### src/rtl/spi_host_initiator.sv
// SPI mode-0 host for the 4-byte configuration frame {instr, addr[15:8], addr[7:0], data}.
// SPI_CLK is divided from SCLK; the byte shifted in on MISO during the data byte is returned.
module spi_host_initiator #(
    parameter int unsigned HALF_PERIOD = 2,
    parameter int unsigned GAP_CYCLES  = 4
) (
    input  logic        SCLK,
    input  logic        RESET,
    input  logic        cmd_valid,
    output logic        cmd_ready,
    input  logic [7:0]  cmd_instr,
    input  logic [15:0] cmd_addr,
    input  logic [7:0]  cmd_wdata,
    output logic        rsp_valid,
    output logic [7:0]  rsp_rdata,
    output logic        busy,
    output logic        SS_n,
    output logic        SPI_CLK,
    output logic        MOSI,
    input  logic        MISO
);

    localparam int unsigned HW = $clog2(HALF_PERIOD + 1);
    localparam int unsigned GW = $clog2(GAP_CYCLES + 1);
    localparam logic [HW-1:0] HP_LAST  = HW'(HALF_PERIOD - 1);
    localparam logic [GW-1:0] GAP_LAST = GW'(GAP_CYCLES - 1);

    localparam logic [2:0] StIdle    = 3'd0;
    localparam logic [2:0] StSetup   = 3'd1;
    localparam logic [2:0] StShiftHi = 3'd2;
    localparam logic [2:0] StShiftLo = 3'd3;
    localparam logic [2:0] StEnd     = 3'd4;
    localparam logic [2:0] StGap     = 3'd5;

    logic [2:0]    state_q, state_d;
    logic [HW-1:0] hp_cnt_q, hp_cnt_d;
    logic [GW-1:0] gap_cnt_q, gap_cnt_d;
    logic [4:0]    bit_cnt_q, bit_cnt_d;
    logic          last_q, last_d;
    logic [31:0]   tx_q, tx_d;
    logic [7:0]    rx_q, rx_d;
    logic          ss_n_q, ss_n_d;
    logic          spi_clk_q, spi_clk_d;
    logic          mosi_q, mosi_d;
    logic          cmd_ready_q, cmd_ready_d;
    logic          busy_q, busy_d;
    logic          rsp_valid_q, rsp_valid_d;
    logic [7:0]    rsp_rdata_q, rsp_rdata_d;

    always_comb begin
        state_d     = state_q;
        hp_cnt_d    = hp_cnt_q;
        gap_cnt_d   = gap_cnt_q;
        bit_cnt_d   = bit_cnt_q;
        last_d      = last_q;
        tx_d        = tx_q;
        rx_d        = rx_q;
        ss_n_d      = ss_n_q;
        spi_clk_d   = spi_clk_q;
        mosi_d      = mosi_q;
        cmd_ready_d = cmd_ready_q;
        busy_d      = busy_q;
        rsp_valid_d = 1'b0;
        rsp_rdata_d = rsp_rdata_q;

        case (state_q)
            StIdle: begin
                if (cmd_valid && cmd_ready_q) begin
                    state_d     = StSetup;
                    tx_d        = {cmd_instr, cmd_addr, cmd_wdata};
                    mosi_d      = cmd_instr[7];
                    ss_n_d      = 1'b0;
                    spi_clk_d   = 1'b0;
                    cmd_ready_d = 1'b0;
                    busy_d      = 1'b1;
                    hp_cnt_d    = '0;
                    bit_cnt_d   = '0;
                    last_d      = 1'b0;
                end
            end

            StSetup: begin
                if (hp_cnt_q == HP_LAST) begin
                    state_d   = StShiftHi;
                    hp_cnt_d  = '0;
                    spi_clk_d = 1'b1;
                    rx_d      = {rx_q[6:0], MISO};
                end else begin
                    hp_cnt_d = hp_cnt_q + HW'(1);
                end
            end

            StShiftHi: begin
                if (hp_cnt_q == HP_LAST) begin
                    state_d   = StShiftLo;
                    hp_cnt_d  = '0;
                    spi_clk_d = 1'b0;
                    // Bit 31 keeps MOSI through its low phase as hold time.
                    if (bit_cnt_q == 5'd31) begin
                        last_d = 1'b1;
                    end else begin
                        bit_cnt_d = bit_cnt_q + 5'd1;
                        tx_d      = {tx_q[30:0], 1'b0};
                        mosi_d    = tx_q[30];
                    end
                end else begin
                    hp_cnt_d = hp_cnt_q + HW'(1);
                end
            end

            StShiftLo: begin
                if (hp_cnt_q == HP_LAST) begin
                    hp_cnt_d = '0;
                    if (last_q) begin
                        state_d     = StEnd;
                        ss_n_d      = 1'b1;
                        mosi_d      = 1'b0;
                        rsp_valid_d = 1'b1;
                        rsp_rdata_d = rx_q;
                    end else begin
                        state_d   = StShiftHi;
                        spi_clk_d = 1'b1;
                        rx_d      = {rx_q[6:0], MISO};
                    end
                end else begin
                    hp_cnt_d = hp_cnt_q + HW'(1);
                end
            end

            StEnd: begin
                state_d   = StGap;
                gap_cnt_d = '0;
            end

            StGap: begin
                if (gap_cnt_q == GAP_LAST) begin
                    state_d     = StIdle;
                    cmd_ready_d = 1'b1;
                    busy_d      = 1'b0;
                end else begin
                    gap_cnt_d = gap_cnt_q + GW'(1);
                end
            end

            default: begin
                state_d     = StIdle;
                ss_n_d      = 1'b1;
                spi_clk_d   = 1'b0;
                mosi_d      = 1'b0;
                cmd_ready_d = 1'b1;
                busy_d      = 1'b0;
            end
        endcase
    end

    always_ff @(posedge SCLK or posedge RESET) begin
        if (RESET) begin
            state_q     <= StIdle;
            hp_cnt_q    <= '0;
            gap_cnt_q   <= '0;
            bit_cnt_q   <= '0;
            last_q      <= 1'b0;
            tx_q        <= '0;
            rx_q        <= '0;
            ss_n_q      <= 1'b1;
            spi_clk_q   <= 1'b0;
            mosi_q      <= 1'b0;
            cmd_ready_q <= 1'b1;
            busy_q      <= 1'b0;
            rsp_valid_q <= 1'b0;
            rsp_rdata_q <= '0;
        end else begin
            state_q     <= state_d;
            hp_cnt_q    <= hp_cnt_d;
            gap_cnt_q   <= gap_cnt_d;
            bit_cnt_q   <= bit_cnt_d;
            last_q      <= last_d;
            tx_q        <= tx_d;
            rx_q        <= rx_d;
            ss_n_q      <= ss_n_d;
            spi_clk_q   <= spi_clk_d;
            mosi_q      <= mosi_d;
            cmd_ready_q <= cmd_ready_d;
            busy_q      <= busy_d;
            rsp_valid_q <= rsp_valid_d;
            rsp_rdata_q <= rsp_rdata_d;
        end
    end

    assign cmd_ready = cmd_ready_q;
    assign rsp_valid = rsp_valid_q;
    assign rsp_rdata = rsp_rdata_q;
    assign busy      = busy_q;
    assign SS_n      = ss_n_q;
    assign SPI_CLK   = spi_clk_q;
    assign MOSI      = mosi_q;

endmodule

### config.mk
export PLATFORM = asap7
export DESIGN_NAME = spi_host_initiator
export DESIGN_NICKNAME = d
export VERILOG_FILES = /design/src/rtl/spi_host_initiator.sv
export SDC_FILE = /design/constraint.sdc
export NUM_CORES = 1
export LEC_CHECK = 0
export BUFFER_PORTS_ARGS = -buffer_cell BUFx3_ASAP7_75t_R
export CORE_MARGIN = 0.5
export CORE_UTILIZATION = 35
export CORNER = WC
export DETAILED_ROUTE_END_ITERATION = 10
export SLEW_MARGIN = 20
export SYNTH_ARGS = -nofsm -noshare
export SYNTH_HDL_FRONTEND = slang
export SYNTH_SLANG_ARGS = --single-unit
### constraint.sdc
# times in ps, capacitances in fF
create_clock -name SCLK -period 520 [get_ports SCLK]
set_clock_uncertainty 15 [all_clocks]
set_input_delay 0 -clock SCLK [delete_from_list [all_inputs] [get_ports SCLK]]
set_output_delay 0 -clock SCLK [all_outputs]
set_load 5 [all_outputs]
### asap7_excerpts/config.mk
# Some lines of asap7/config.mk
# The design's config.mk overrides what is set with ?=.
export DONT_USE_CELLS          = *x1p*_ASAP7* *xp*_ASAP7*
export DONT_USE_CELLS          += SDF* ICG*
export IO_PLACER_H             ?= M4
export IO_PLACER_V             ?= M5
export MIN_ROUTING_LAYER       ?= M2
export MIN_CLK_ROUTING_LAYER   ?= M4
export MAX_ROUTING_LAYER       ?= M7
### asap7_excerpts/tech.lef
# Some lines of asap7/lef/asap7_tech_1x_201209.lef
LAYER M2
  TYPE ROUTING ;
  DIRECTION HORIZONTAL ;
  WIDTH 0.018 ;
  PITCH 0.045 0.036 ;
END M2
LAYER M3
  TYPE ROUTING ;
  DIRECTION VERTICAL ;
  PITCH 0.036 ;
  WIDTH 0.018 ;
END M3
LAYER M4
  TYPE ROUTING ;
  DIRECTION HORIZONTAL ;
  PITCH 0.048 ;
  WIDTH 0.024 ;
END M4
LAYER M5
  TYPE ROUTING ;
  DIRECTION VERTICAL ;
  PITCH 0.048 ;
  WIDTH 0.024 ;
END M5
LAYER M6
  TYPE ROUTING ;
  DIRECTION HORIZONTAL ;
  PITCH 0.064 ;
  WIDTH 0.032 ;
END M6
LAYER M7
  TYPE ROUTING ;
  DIRECTION VERTICAL ;
  PITCH 0.064 ;
  WIDTH 0.032 ;
  TYPE ROUTING ;
  DIRECTION VERTICAL ;
END M7
# Some lines of asap7/lef/asap7sc7p5t_28_R_1x_220121a.lef
SITE asap7sc7p5t
  CLASS CORE ;
  SIZE 0.054 BY 0.270 ;
END asap7sc7p5t
### asap7_excerpts/setRC.tcl
# Some lines of asap7/setRC.tcl
# kohm/um and fF/um, for estimates until the routed wires are extracted.
set_layer_rc -layer M2 -resistance 4.62311E-02 -capacitance 1.84542E-01
set_layer_rc -layer M3 -resistance 3.63251E-02 -capacitance 1.53955E-01
set_layer_rc -layer M4 -resistance 2.03083E-02 -capacitance 1.89434E-01
set_layer_rc -layer M5 -resistance 1.93005E-02 -capacitance 1.71593E-01
set_layer_rc -layer M6 -resistance 1.18619E-02 -capacitance 1.76146E-01
set_layer_rc -layer M7 -resistance 1.25311E-02 -capacitance 1.47030E-01
set_wire_rc -signal -resistance 3.23151E-02 -capacitance 1.73323E-01
set_wire_rc -clock -resistance 5.13971E-02 -capacitance 1.44549E-01
### asap7_excerpts/cells.lib
/* Excerpt of the cell library that the flow read, with its values unchanged. It holds, for a
   selection of cell families, the type with the most instances after synthesis of the first run.
   Some cells of the worst setup path after layout of the first run are included. Delay tables are
   given for some arcs of that path. Where several tables fit an arc's edges, the slowest sets its
   delay; tables that set no delay on this path are left out. All files have the units and
   conditions of the first. Everything else is left out. */
/* asap7/lib/NLDM/asap7sc7p5t_AO_RVT_SS_nldm_211120.lib.gz */
library (asap7sc7p5t_AO_RVT_SS_nldm_211120) {
  delay_model : table_lookup;
  capacitive_load_unit (1,ff);
  leakage_power_unit : "1pW";
  time_unit : "1ps";
  voltage_unit : "1V";
  input_threshold_pct_fall : 50;
  input_threshold_pct_rise : 50;
  nom_temperature : 100;
  nom_voltage : 0.63;
  output_threshold_pct_fall : 50;
  output_threshold_pct_rise : 50;
  slew_lower_threshold_pct_fall : 10;
  slew_lower_threshold_pct_rise : 10;
  slew_upper_threshold_pct_fall : 90;
  slew_upper_threshold_pct_rise : 90;
  operating_conditions (PVT_0P63V_100C) {
    process : 1;
    temperature : 100;
    voltage : 0.63;
  }
  lu_table_template (delay_template_7x7_x1) {
    variable_1 : input_net_transition;
    variable_2 : total_output_net_capacitance;
  }
  cell (AO21x1_ASAP7_75t_R) {
    area : 0.08748;
    leakage_power () {
      value : 1595.57;
    }
    pin (Y) {
      direction : output;
      function : "(A1 * A2) + (B)";
      max_capacitance : 46.08;
    }
    pin (A1) {
      direction : input;
      capacitance : 0.514506;
    }
    pin (A2) {
      direction : input;
      capacitance : 0.528252;
    }
    pin (B) {
      direction : input;
      capacitance : 0.529141;
    }
  }
  cell (AO22x2_ASAP7_75t_R) {
    area : 0.1458;
    pin (Y) {
      direction : output;
      function : "(A1 * A2) + (B1 * B2)";
      max_capacitance : 92.16;
      timing () {
        related_pin : "A2";
        timing_sense : positive_unate;
        timing_type : combinational;
        when : "(A1 * !B1 * !B2)";
        cell_rise (delay_template_7x7_x1) {
          index_1 ("5, 10, 20, 40, 80, 160, 320");
          index_2 ("1.44, 2.88, 5.76, 11.52, 23.04, 46.08, 92.16");
          values ( \
            "31.8401, 37.6648, 47.8377, 66.8077, 103.984, 177.913, 325.49", \
            "33.36, 39.2086, 49.3665, 68.3586, 105.53, 179.464, 327.03", \
            "36.585, 42.4026, 52.5663, 71.5627, 108.739, 182.681, 330.262", \
            "43.4532, 49.2601, 59.42, 78.4144, 115.607, 189.546, 337.106", \
            "54.3853, 60.2952, 70.5417, 89.5271, 126.76, 200.701, 348.307", \
            "69.4921, 75.6177, 86.0216, 105.052, 142.394, 216.397, 363.99", \
            "90.1426, 96.983, 107.877, 127.027, 164.249, 238.401, 386.214" \
          );
        }
      }
    }
    pin (A1) {
      direction : input;
      capacitance : 0.470834;
    }
    pin (A2) {
      direction : input;
      capacitance : 0.516788;
    }
    pin (B1) {
      direction : input;
      capacitance : 0.504317;
    }
    pin (B2) {
      direction : input;
      capacitance : 0.543511;
    }
  }
}
/* asap7/lib/NLDM/asap7sc7p5t_INVBUF_RVT_SS_nldm_220122.lib.gz */
library (asap7sc7p5t_INVBUF_RVT_SS_nldm_211120) {
  lu_table_template (delay_template_7x7_x1) {
    variable_1 : input_net_transition;
    variable_2 : total_output_net_capacitance;
  }
  cell (BUFx2_ASAP7_75t_R) {
    area : 0.0729;
    pin (Y) {
      direction : output;
      function : "A";
      max_capacitance : 92.16;
      timing () {
        related_pin : "A";
        timing_sense : positive_unate;
        timing_type : combinational;
        cell_rise (delay_template_7x7_x1) {
          index_1 ("5, 10, 20, 40, 80, 160, 320");
          index_2 ("1.44, 2.88, 5.76, 11.52, 23.04, 46.08, 92.16");
          values ( \
            "24.4071, 29.7048, 39.3654, 58.0474, 95.0163, 168.819, 316.285", \
            "26.3042, 31.6256, 41.1868, 59.9505, 96.839, 170.67, 318.201", \
            "29.897, 35.1704, 44.8399, 63.53, 100.531, 174.337, 321.807", \
            "36.702, 41.9959, 51.6744, 70.2806, 107.291, 181.112, 328.579", \
            "46.8935, 52.3365, 62.1418, 80.8792, 117.768, 191.583, 339.081", \
            "60.9308, 66.7068, 76.5867, 95.437, 132.318, 205.994, 353.48", \
            "79.8397, 86.3696, 96.8407, 115.442, 152.355, 226.391, 373.977" \
          );
        }
      }
    }
    pin (A) {
      direction : input;
      capacitance : 0.5065;
    }
  }
}
/* asap7/lib/NLDM/asap7sc7p5t_OA_RVT_SS_nldm_211120.lib.gz */
library (asap7sc7p5t_OA_RVT_SS_nldm_211120) {
  cell (OA21x2_ASAP7_75t_R) {
    area : 0.10206;
    leakage_power () {
      value : 2495.68;
    }
    pin (Y) {
      direction : output;
      function : "(A1 * B) + (A2 * B)";
      max_capacitance : 92.16;
    }
    pin (A1) {
      direction : input;
      capacitance : 0.513005;
    }
    pin (A2) {
      direction : input;
      capacitance : 0.542924;
    }
    pin (B) {
      direction : input;
      capacitance : 0.531608;
    }
  }
}
/* asap7/lib/NLDM/asap7sc7p5t_SEQ_RVT_SS_nldm_220123.lib */
library (asap7sc7p5t_SEQ_RVT_SS_nldm_220123) {
  cell (DFFASRHQNx1_ASAP7_75t_R) {
    area : 0.37908;
    leakage_power () {
      value : 4004.39;
    }
    pin (QN) {
      direction : output;
      function : "IQN";
      max_capacitance : 46.08;
    }
    pin (CLK) {
      direction : input;
      capacitance : 0.433982;
    }
    pin (D) {
      direction : input;
      capacitance : 0.527811;
    }
    pin (RESETN) {
      direction : input;
      capacitance : 0.704025;
    }
    pin (SETN) {
      direction : input;
      capacitance : 1.02641;
    }
    ff (IQN,IQNN) {
      clear : "!SETN";
      clocked_on : "CLK";
      next_state : "!D";
      preset : "!RESETN";
    }
  }
}
/* asap7/lib/NLDM/asap7sc7p5t_SIMPLE_RVT_SS_nldm_211120.lib.gz */
library (asap7sc7p5t_SIMPLE_RVT_SS_nldm_211120) {
  cell (NAND2x1_ASAP7_75t_R) {
    area : 0.08748;
    leakage_power () {
      value : 1019.9;
    }
    pin (Y) {
      direction : output;
      function : "(!A) + (!B)";
      max_capacitance : 46.08;
    }
    pin (A) {
      direction : input;
      capacitance : 0.924899;
    }
    pin (B) {
      direction : input;
      capacitance : 0.924444;
    }
  }
}
### Use of the excerpt's cells after synthesis of the first run

Cells by type
* DFFASRHQNx1: number 67, area of all instances 25.398 um^2
* OA21x2: number 51, area of all instances 5.205 um^2
* NAND2x1: number 45, area of all instances 3.937 um^2
* AO21x1: number 43, area of all instances 3.762 um^2
* BUFx2: number 6, area of all instances 0.437 um^2
* AO22x2: number 2, area of all instances 0.292 um^2
* types not in the excerpt (24): number 134, area of all instances 11.854 um^2
* total: number 348, area of all instances 50.884 um^2

### Cell delays on the worst setup path of the routed design of the first run

Extracted parasitics: loads include the wires, and delays are computed at the effective capacitance, not at the whole load.

* path kind: register to register
* clock arrival at the launching flip-flop: 89.8 ps

Arc by arc
* DFFASRHQNx1: arc CLK->QN, edges rise->fall, wire delay to the input 0.0 ps, slew at the input 32.2 ps, load 2.69 fF, cell delay 111.6 ps, arrival at the output 201.4 ps
* OR5x1: arc E->Y, edges fall->fall, wire delay to the input 0.4 ps, slew at the input 58.7 ps, load 1.75 fF, cell delay 88.6 ps, arrival at the output 290.4 ps
* NAND3x1: arc C->Y, edges fall->rise, wire delay to the input 0.1 ps, slew at the input 38.1 ps, load 1.97 fF, cell delay 40.9 ps, arrival at the output 331.4 ps
* AO211x2: arc A2->Y, edges rise->rise, wire delay to the input 0.2 ps, slew at the input 54.6 ps, load 3.38 fF, cell delay 58.6 ps, arrival at the output 390.1 ps
* BUFx3: arc A->Y, edges rise->rise, wire delay to the input 0.2 ps, slew at the input 34.9 ps, load 16.14 fF, cell delay 62.7 ps, arrival at the output 453.0 ps
* AO22x2: arc A2->Y, edges rise->rise, wire delay to the input 1.5 ps, slew at the input 88.5 ps, load 0.61 fF, cell delay 52.6 ps, arrival at the output 507.0 ps
* BUFx2: arc A->Y, edges rise->rise, wire delay to the input 0.1 ps, slew at the input 16.5 ps, load 0.64 fF, cell delay 25.7 ps, arrival at the output 532.8 ps

* arrival time: 532.8 ps
* required time: 564.7 ps
* slack: 31.9 ps

==> impl_metrics.toml, run 1 <==
[setup_path]
worst_setup_path_category = "reg -> reg"
critical-path-slowest-cell = "DFFASRHQNx1_ASAP7_75t_R"
arrival_ps = 533
reg2reg_slack_ps = 32
delay_contributed_by_the_slowest_stage_of_the_critical_path_ps = 112
crit_required_ps = 565
cp.buffers_inverters = 2
endpoint_class_of_the_critical_path = "register"
crit_path_cell_trace = "OR5x1 -> NAND3x1 -> AO211x2 -> BUFx3 -> AO22x2 -> BUFx2"
setup.worst_path.start_class = "register"
cpLargestDelayFamily = "simple AND/OR/NAND/NOR gates"
critPathMaxFanout = 20

[logic_synthesis]
synth.avg_cell_area_um2 = 0.146
synth-warning-count = 1
synth_simple_gate_area_share_pct = 19.3
synth.top_cell.area_share_pct = 49.9
synth_compound_area_share_pct = 23.7
post_synth_main_area_contributors = "DFFASRHQNx1_ASAP7_75t_R, OA21x2_ASAP7_75t_R, NAND2x1_ASAP7_75t_R"
main_combinational_cell_family_by_area_after_synthesis = "compound AO/OA/AOI/OAI gates"
synth_area_leader_cell = "DFFASRHQNx1_ASAP7_75t_R"
synth_fa_ha_area_share_pct = 0
synth_seq_cells = 67
synth_cell_type_count = 30
synthesis.instances = 348
post_synth_xor_area_fraction_pct = 0
synthesis.area_um2 = 50.9
synth_seq_area_share_pct = 49.9

[cells_and_area]
mostFrequentLayoutCell = "BUFx2_ASAP7_75t_R"
num_antenna_cells = 0
layout_area_growth_over_synthesis_pct = 30.9
top_library_cells_by_usage_in_the_layout_fill_and_taps_aside = "BUFx2_ASAP7_75t_R, DFFASRHQNx1_ASAP7_75t_R, TIEHIx1_ASAP7_75t_R"
final.fill_count = 764
multiInputGateArea_um2 = 21.9
drive_gt1_share_pct = 40.4
sequential_cell_area_um2 = 25.4
finish.net_count = 576

[drt]
vias_per_cell = 5.88
drt_drc_violations_left = 0
via_count = 3719
post_drt_wl_per_cell_um = 1.44
final_antenna_violating_net_count = 0
drt-total-wl_um = 909
drt_pass1_iterations = 3
drtIter0Drc = 107

[timing]
timing.final.hold_violations = 0
unrepaired_setup_endpoints_after_global_routing = "false"
fin_crit_ps = 488
maxSlewHeadroom_pct = 39.9
min_period_over_period_pct = 93.9
achievable-frequency_ghz = 2.05
tns_ps = 0
fin_ws_ps = 31.9
number_of_endpoints_failing_setup_at_the_final_stage = 0
slew_violations = 0
worst_slew_pin_slew_ps = 192

[flow_run]
maxCapViolCount = 0

[outcome]
status = "finished clean"

[global_route]
first_global_vias = 3405
grt_overflow = 0
grt_util_all_layers_pct = 7.00
grt_pass1_wl_um = 1510
largest_net_degree_at_the_start_of_global_routing = 55

[clock_tree]
cts.path.max_buffers = 2
cts.sink_count = 67
cts_inserted_buffers = 9
cts_tree = "done"
postCtsResizedCells = 0
clock_root_buffer = "BUFx4_ASAP7_75t_R"
clkLatencyLatePin_ps = 90
clkSlewWorstSetupHoldPaths_ps = 33
htreeDepth = 3

[power]
power.static_leakage_uw = 0.628
power_density_mw_per_mm2 = 10500
peakVddDrop_mv = 2.03

[place]
preCtsSetupSlack_ps = 56.3
routabilityCongestion = 0.537
hpwl_um = 611
io_buffers = 49

[floorplanning]
design.portCount = 50
dieHeight_um = 13.1
floorplan.initialDensity_pct = 35.7
die_width_um = 13.1
area_of_the_die_um2 = 170
placementRows = 44
floorplan.core_area_um2 = 142

[min_path]
worst_min_delay_path_category = "in -> reg"
path summary, 6_finish.rpt:
path                                end  cells after the start    startpoint
min in group asynchronous  rsp_rdata[7]                      5         RESET
min reg2reg                bit_cnt_q[4]                      1  bit_cnt_q[4]
max reg2reg                     tx_q[0]                      6  bit_cnt_q[3]
max                             tx_q[0]                      6  bit_cnt_q[3]
min                            tx_q[21]                      5  cmd_addr[13]
max in group asynchronous      tx_q[13]                      6         RESET
routing by layer:
metal / vias to the layer above / wire length [µm] / share of wire (%) / track usage, %
M1: 1468 / - / - / -
M2: 2057 / 379 / 42 / 17.2
M3: 149 / 441 / 49 / 13.0
M4: 45 / 60 / 6.6 / 1.75
M5: 0 / 27 / 3.0 / 2.48
M6: 0 / 0 / 0 / 0
M7: - / 0 / 0 / 0
area by class of cell:
class                   instances  area share [%]
flip-flops and latches         67            38.1
multi-input cells             228            32.8
repair buffers                136            16.2
tie cells                      67            4.40
well taps                      88            3.85
clock buffers                  14            2.43
inverters                      31            2.10
clock inverters                 1           0.109
flip-flops by register name, indices dropped and copies added (netlist names):
| signal | flops |
|---|---|
| last_q | 1 |
| tx_q | 31 |
| gap_cnt_q | 3 |
| SPI_CLK | 1 |
| MOSI | 1 |
| rsp_rdata | 8 |
| rsp_valid | 1 |
| state_q | 3 |
| SS_n | 1 |
| rx_q | 8 |
| busy | 1 |
| bit_cnt_q | 5 |
| cmd_ready | 1 |
| hp_cnt_q | 2 |
worst min-delay path, delay by kind of cell:
family                 cells  cell delay [ps]
AOI/OAI and AO/OA          2               63
buffers and inverters      3               74
logic make-up after synthesis:
| family | count (synthesis) |
|---|---|
| AOI/OAI and AO/OA | 118 |
| buffers and inverters | 52 |
| DFF | 67 |
| other | 1 |
| and+or+nand+nor | 110 |
stage by stage:
stage	instances	area, µm²	hold slack [ps]	total power (µW)	utilization [%]
CTS	628	66.3	1.37	705	46.6
floorplan	414	53.8	-6.45	583	-
global route	632	66.6	0.562	731	46.8
global placement	541	59.4	18.8	607	41.7
detailed placement	541	59.4	19.0	611	41.7
finish	632	66.6	4.85	702	46.8
synth_stat cells (all sizes together):
cell type	instances
NAND3	1
AND4	2
BUF	21
OAI21	5
AO211	1
TIEHI	1
AOI211	1
OR5	1
NOR2	35
OR3	5
AND5	1
AO221	1
AND3	5
OA211	2
AO21	43
OR4	3
INV	31
OR2	1
NAND2	45
AO32	2
AND2	11
AO22	3
AOI21	9
DFFASRHQN	67
OA21	51
timing repair:
action | in CTS | in global routing
hold endpoints to repair | 94 | 46
hold buffers | 72 | 4
setup buffers | 0 | 0
report_power, final:
| group | leakage (µW) | internal (µW) | switching (µW) |
|---|---|---|---|
| Sequential | 0.167 | 204 | 42.3 |
| Combinational | 0.432 | 182 | 189 |
| Clock | 0.0286 | 44.2 | 39.8 |
| Total | 0.628 | 431 | 271 |
Note: power is estimated with default switching activity, not from simulation.
==> run 2, diff against run 1 <==
--- a/config.mk
+++ b/config.mk
@@ -9,6 +9,7 @@
 export CORE_MARGIN = 0.5
 export CORE_UTILIZATION = 35
 export CORNER = WC
+export CTS_BUF_LIST = BUFx8_ASAP7_75t_R
 export DETAILED_ROUTE_END_ITERATION = 10
 export SLEW_MARGIN = 20
 export SYNTH_ARGS = -nofsm -noshare
==> run 2 against run 1 <==
Effect of this change:
- final area is 0.53% lower
- clock power is 18% higher
- sequential power hardly changed
- combinational power hardly changed
- utilization is 0.25 points lower
- sequential share of layout area is 0.20 points higher
- critical path depth stayed put
- die area stayed put
- non-clock buffer count is 11 lower
- via count is 2.2% lower
- flip-flop and latch count stayed put
==> impl_metrics.toml, run 2 (synthesis gave the netlist of run 1 again) <==
[global_route]
gr-usage-m2_pct = 17.2
first_global_vias = 3367
grt_overflow = 0
grt_pass1_wl_um = 1510
grt_util_all_layers_pct = 6.99
gr-usage-m3_pct = 13.0
grt_peak_use_layer = "M2"
gr-usage-m4_pct = 1.78
largest_net_degree_at_the_start_of_global_routing = 55

[power]
peakVddDrop_mv = 2.08
power_uw = 716
power_density_mw_per_mm2 = 10800
power.static_leakage_uw = 0.628

[timing]
timing.final.hold_violations = 0
maxSlewHeadroom_pct = 40.1
hold_ws_ps = 1.93
min_period_over_period_pct = 93.8
tns_ps = 0
achievable-frequency_ghz = 2.05
number_of_endpoints_failing_setup_at_the_final_stage = 0
worst_slew_pin_slew_ps = 192
fin_crit_ps = 488
unrepaired_setup_endpoints_after_global_routing = "false"
slew_violations = 0

[clock_tree]
cts_tree = "done"
cts_inserted_buffers = 9
cts.path.max_buffers = 2
htreeDepth = 3
clock_root_buffer = "BUFx8_ASAP7_75t_R"
clkLatencyLatePin_ps = 74
cts.sink_count = 67
clkSlewWorstSetupHoldPaths_ps = 21
postCtsResizedCells = 0

[drt]
vias_per_cell = 5.86
via_count = 3639
drtIter0Drc = 116
final_antenna_violating_net_count = 0
drt_pass1_iterations = 3
post_drt_wl_per_cell_um = 1.46
drt_drc_violations_left = 0
drt-total-wl_um = 905

[cells_and_area]
final_cell_count_no_fill = 621
num_antenna_cells = 0
layout_area_growth_over_synthesis_pct = 30.3
drive_gt1_share_pct = 38.8
largest_register_ffs = 31
registers.top_by_ff_count = "tx_q"
finish.net_count = 565
fin_util_pct = 46.5
top_library_cells_by_usage_in_the_layout_fill_and_taps_aside = "BUFx2_ASAP7_75t_R, DFFASRHQNx1_ASAP7_75t_R, TIEHIx1_ASAP7_75t_R"
mostFrequentLayoutCell = "BUFx2_ASAP7_75t_R"

[floorplanning]
placementRows = 44
floorplan.initialDensity_pct = 35.7
floorplan.core_area_um2 = 142
dieHeight_um = 13.1
design.portCount = 50
area_of_the_die_um2 = 170
die_width_um = 13.1

[setup_path]
crit_required_ps = 548
critPathMaxFanout = 20
worst_setup_path_category = "reg -> reg"
worstReg2RegEnd = "tx_q[0]"
reg2reg_from = "bit_cnt_q[3]"
reg2reg_slack_ps = 32
arrival_ps = 516
reg2reg_depth = 6
endpoint_class_of_the_critical_path = "register"
setup.worst_path.start_class = "register"

[min_path]
min_delay_path_depth = 4
end_of_the_worst_hold_path = "tx_q[28]"
worst_min_delay_path_category = "in -> reg"
worstHoldStart = "cmd_instr[4]"

[place]
io_buffers = 49
hpwl_um = 611
routabilityCongestion = 0.537
placed_cells_incl_taps = 541

[flow_run]
maxCapViolCount = 0

[outcome]
status = "finished clean"
==> run 2: cell types whose count changed in the layout (fill, tap and decap cells not counted), sizes merged <==
cell / change
BUF: -14
INV: +3
==> run 2: metrics by stage <==
stage / instance area, µm² / worst slack [ps]
6_report: 66.3 / 32.2
5_1_grt: 66.3 / 20.5
4_1_cts: 66.2 / 36.3
3_5_place_dp: 59.4 / 56.3
3_3_place_gp: 59.4 / 60.0
2_1_floorplan: 53.8 / 91.2
==> run 2: final cells by class <==
| cell class | instances | area, µm² |
|---|---|---|
| clock buffer | 11 | 1.92 |
| tie | 67 | 2.93 |
| clock inverter | 4 | 0.219 |
| multi-input combinational | 228 | 21.9 |
| timing repair buffer | 125 | 9.97 |
| fill | 758 | 76.1 |
| tap | 88 | 2.57 |
| inverter | 31 | 1.40 |
| sequential | 67 | 25.4 |
==> run 2: timing repair <==
| item | 4_1_cts | 5_1_grt |
|---|---|---|
| hold buffers | 64 | 1 |
| setup buffers | 0 | 0 |
| hold endpoints to repair | 84 | 51 |
| setup endpoints to repair | 0 | 0 |
==> run 2: worst max-delay path: stages (launching register included) <==
cell and delay, ps:
DFFASRHQNx1_ASAP7_75t_R 110, OR5x1_ASAP7_75t_R 89, NAND3x1_ASAP7_75t_R 41, AO211x2_ASAP7_75t_R 59
BUFx3_ASAP7_75t_R 62, AO22x2_ASAP7_75t_R 53, BUFx2_ASAP7_75t_R 26
==> run 2: how the worst max path moves through the flow <==
stage | start | endpoint | slack [ps] | depth (start not counted)
floorplan | bit_cnt_q[2] | tx_q[10] | 91 | 6
global placement | bit_cnt_q[2] | tx_q[15] | 60 | 5
detailed placement | bit_cnt_q[2] | tx_q[14] | 56 | 5
CTS | bit_cnt_q[2] | tx_q[0] | 36 | 6
global route | bit_cnt_q[3] | tx_q[0] | 20 | 6
finish | bit_cnt_q[3] | tx_q[0] | 32 | 6
==> run 2: report_power, final <==
| group | switching, µW | leakage (µW) | internal (µW) |
|---|---|---|---|
| sequential | 42.3 | 0.167 | 205 |
| clock | 41.4 | 0.0388 | 57.4 |
| combinational | 188 | 0.421 | 182 |
| total | 272 | 0.628 | 444 |
==> run 2: layer usage <==
metal / up-vias / routed length, µm
M1: 1446 / -
M2: 2028 / 389
M3: 122 / 435
M4: 43 / 52
M5: 0 / 28
M6: 0 / 0
M7: - / 0
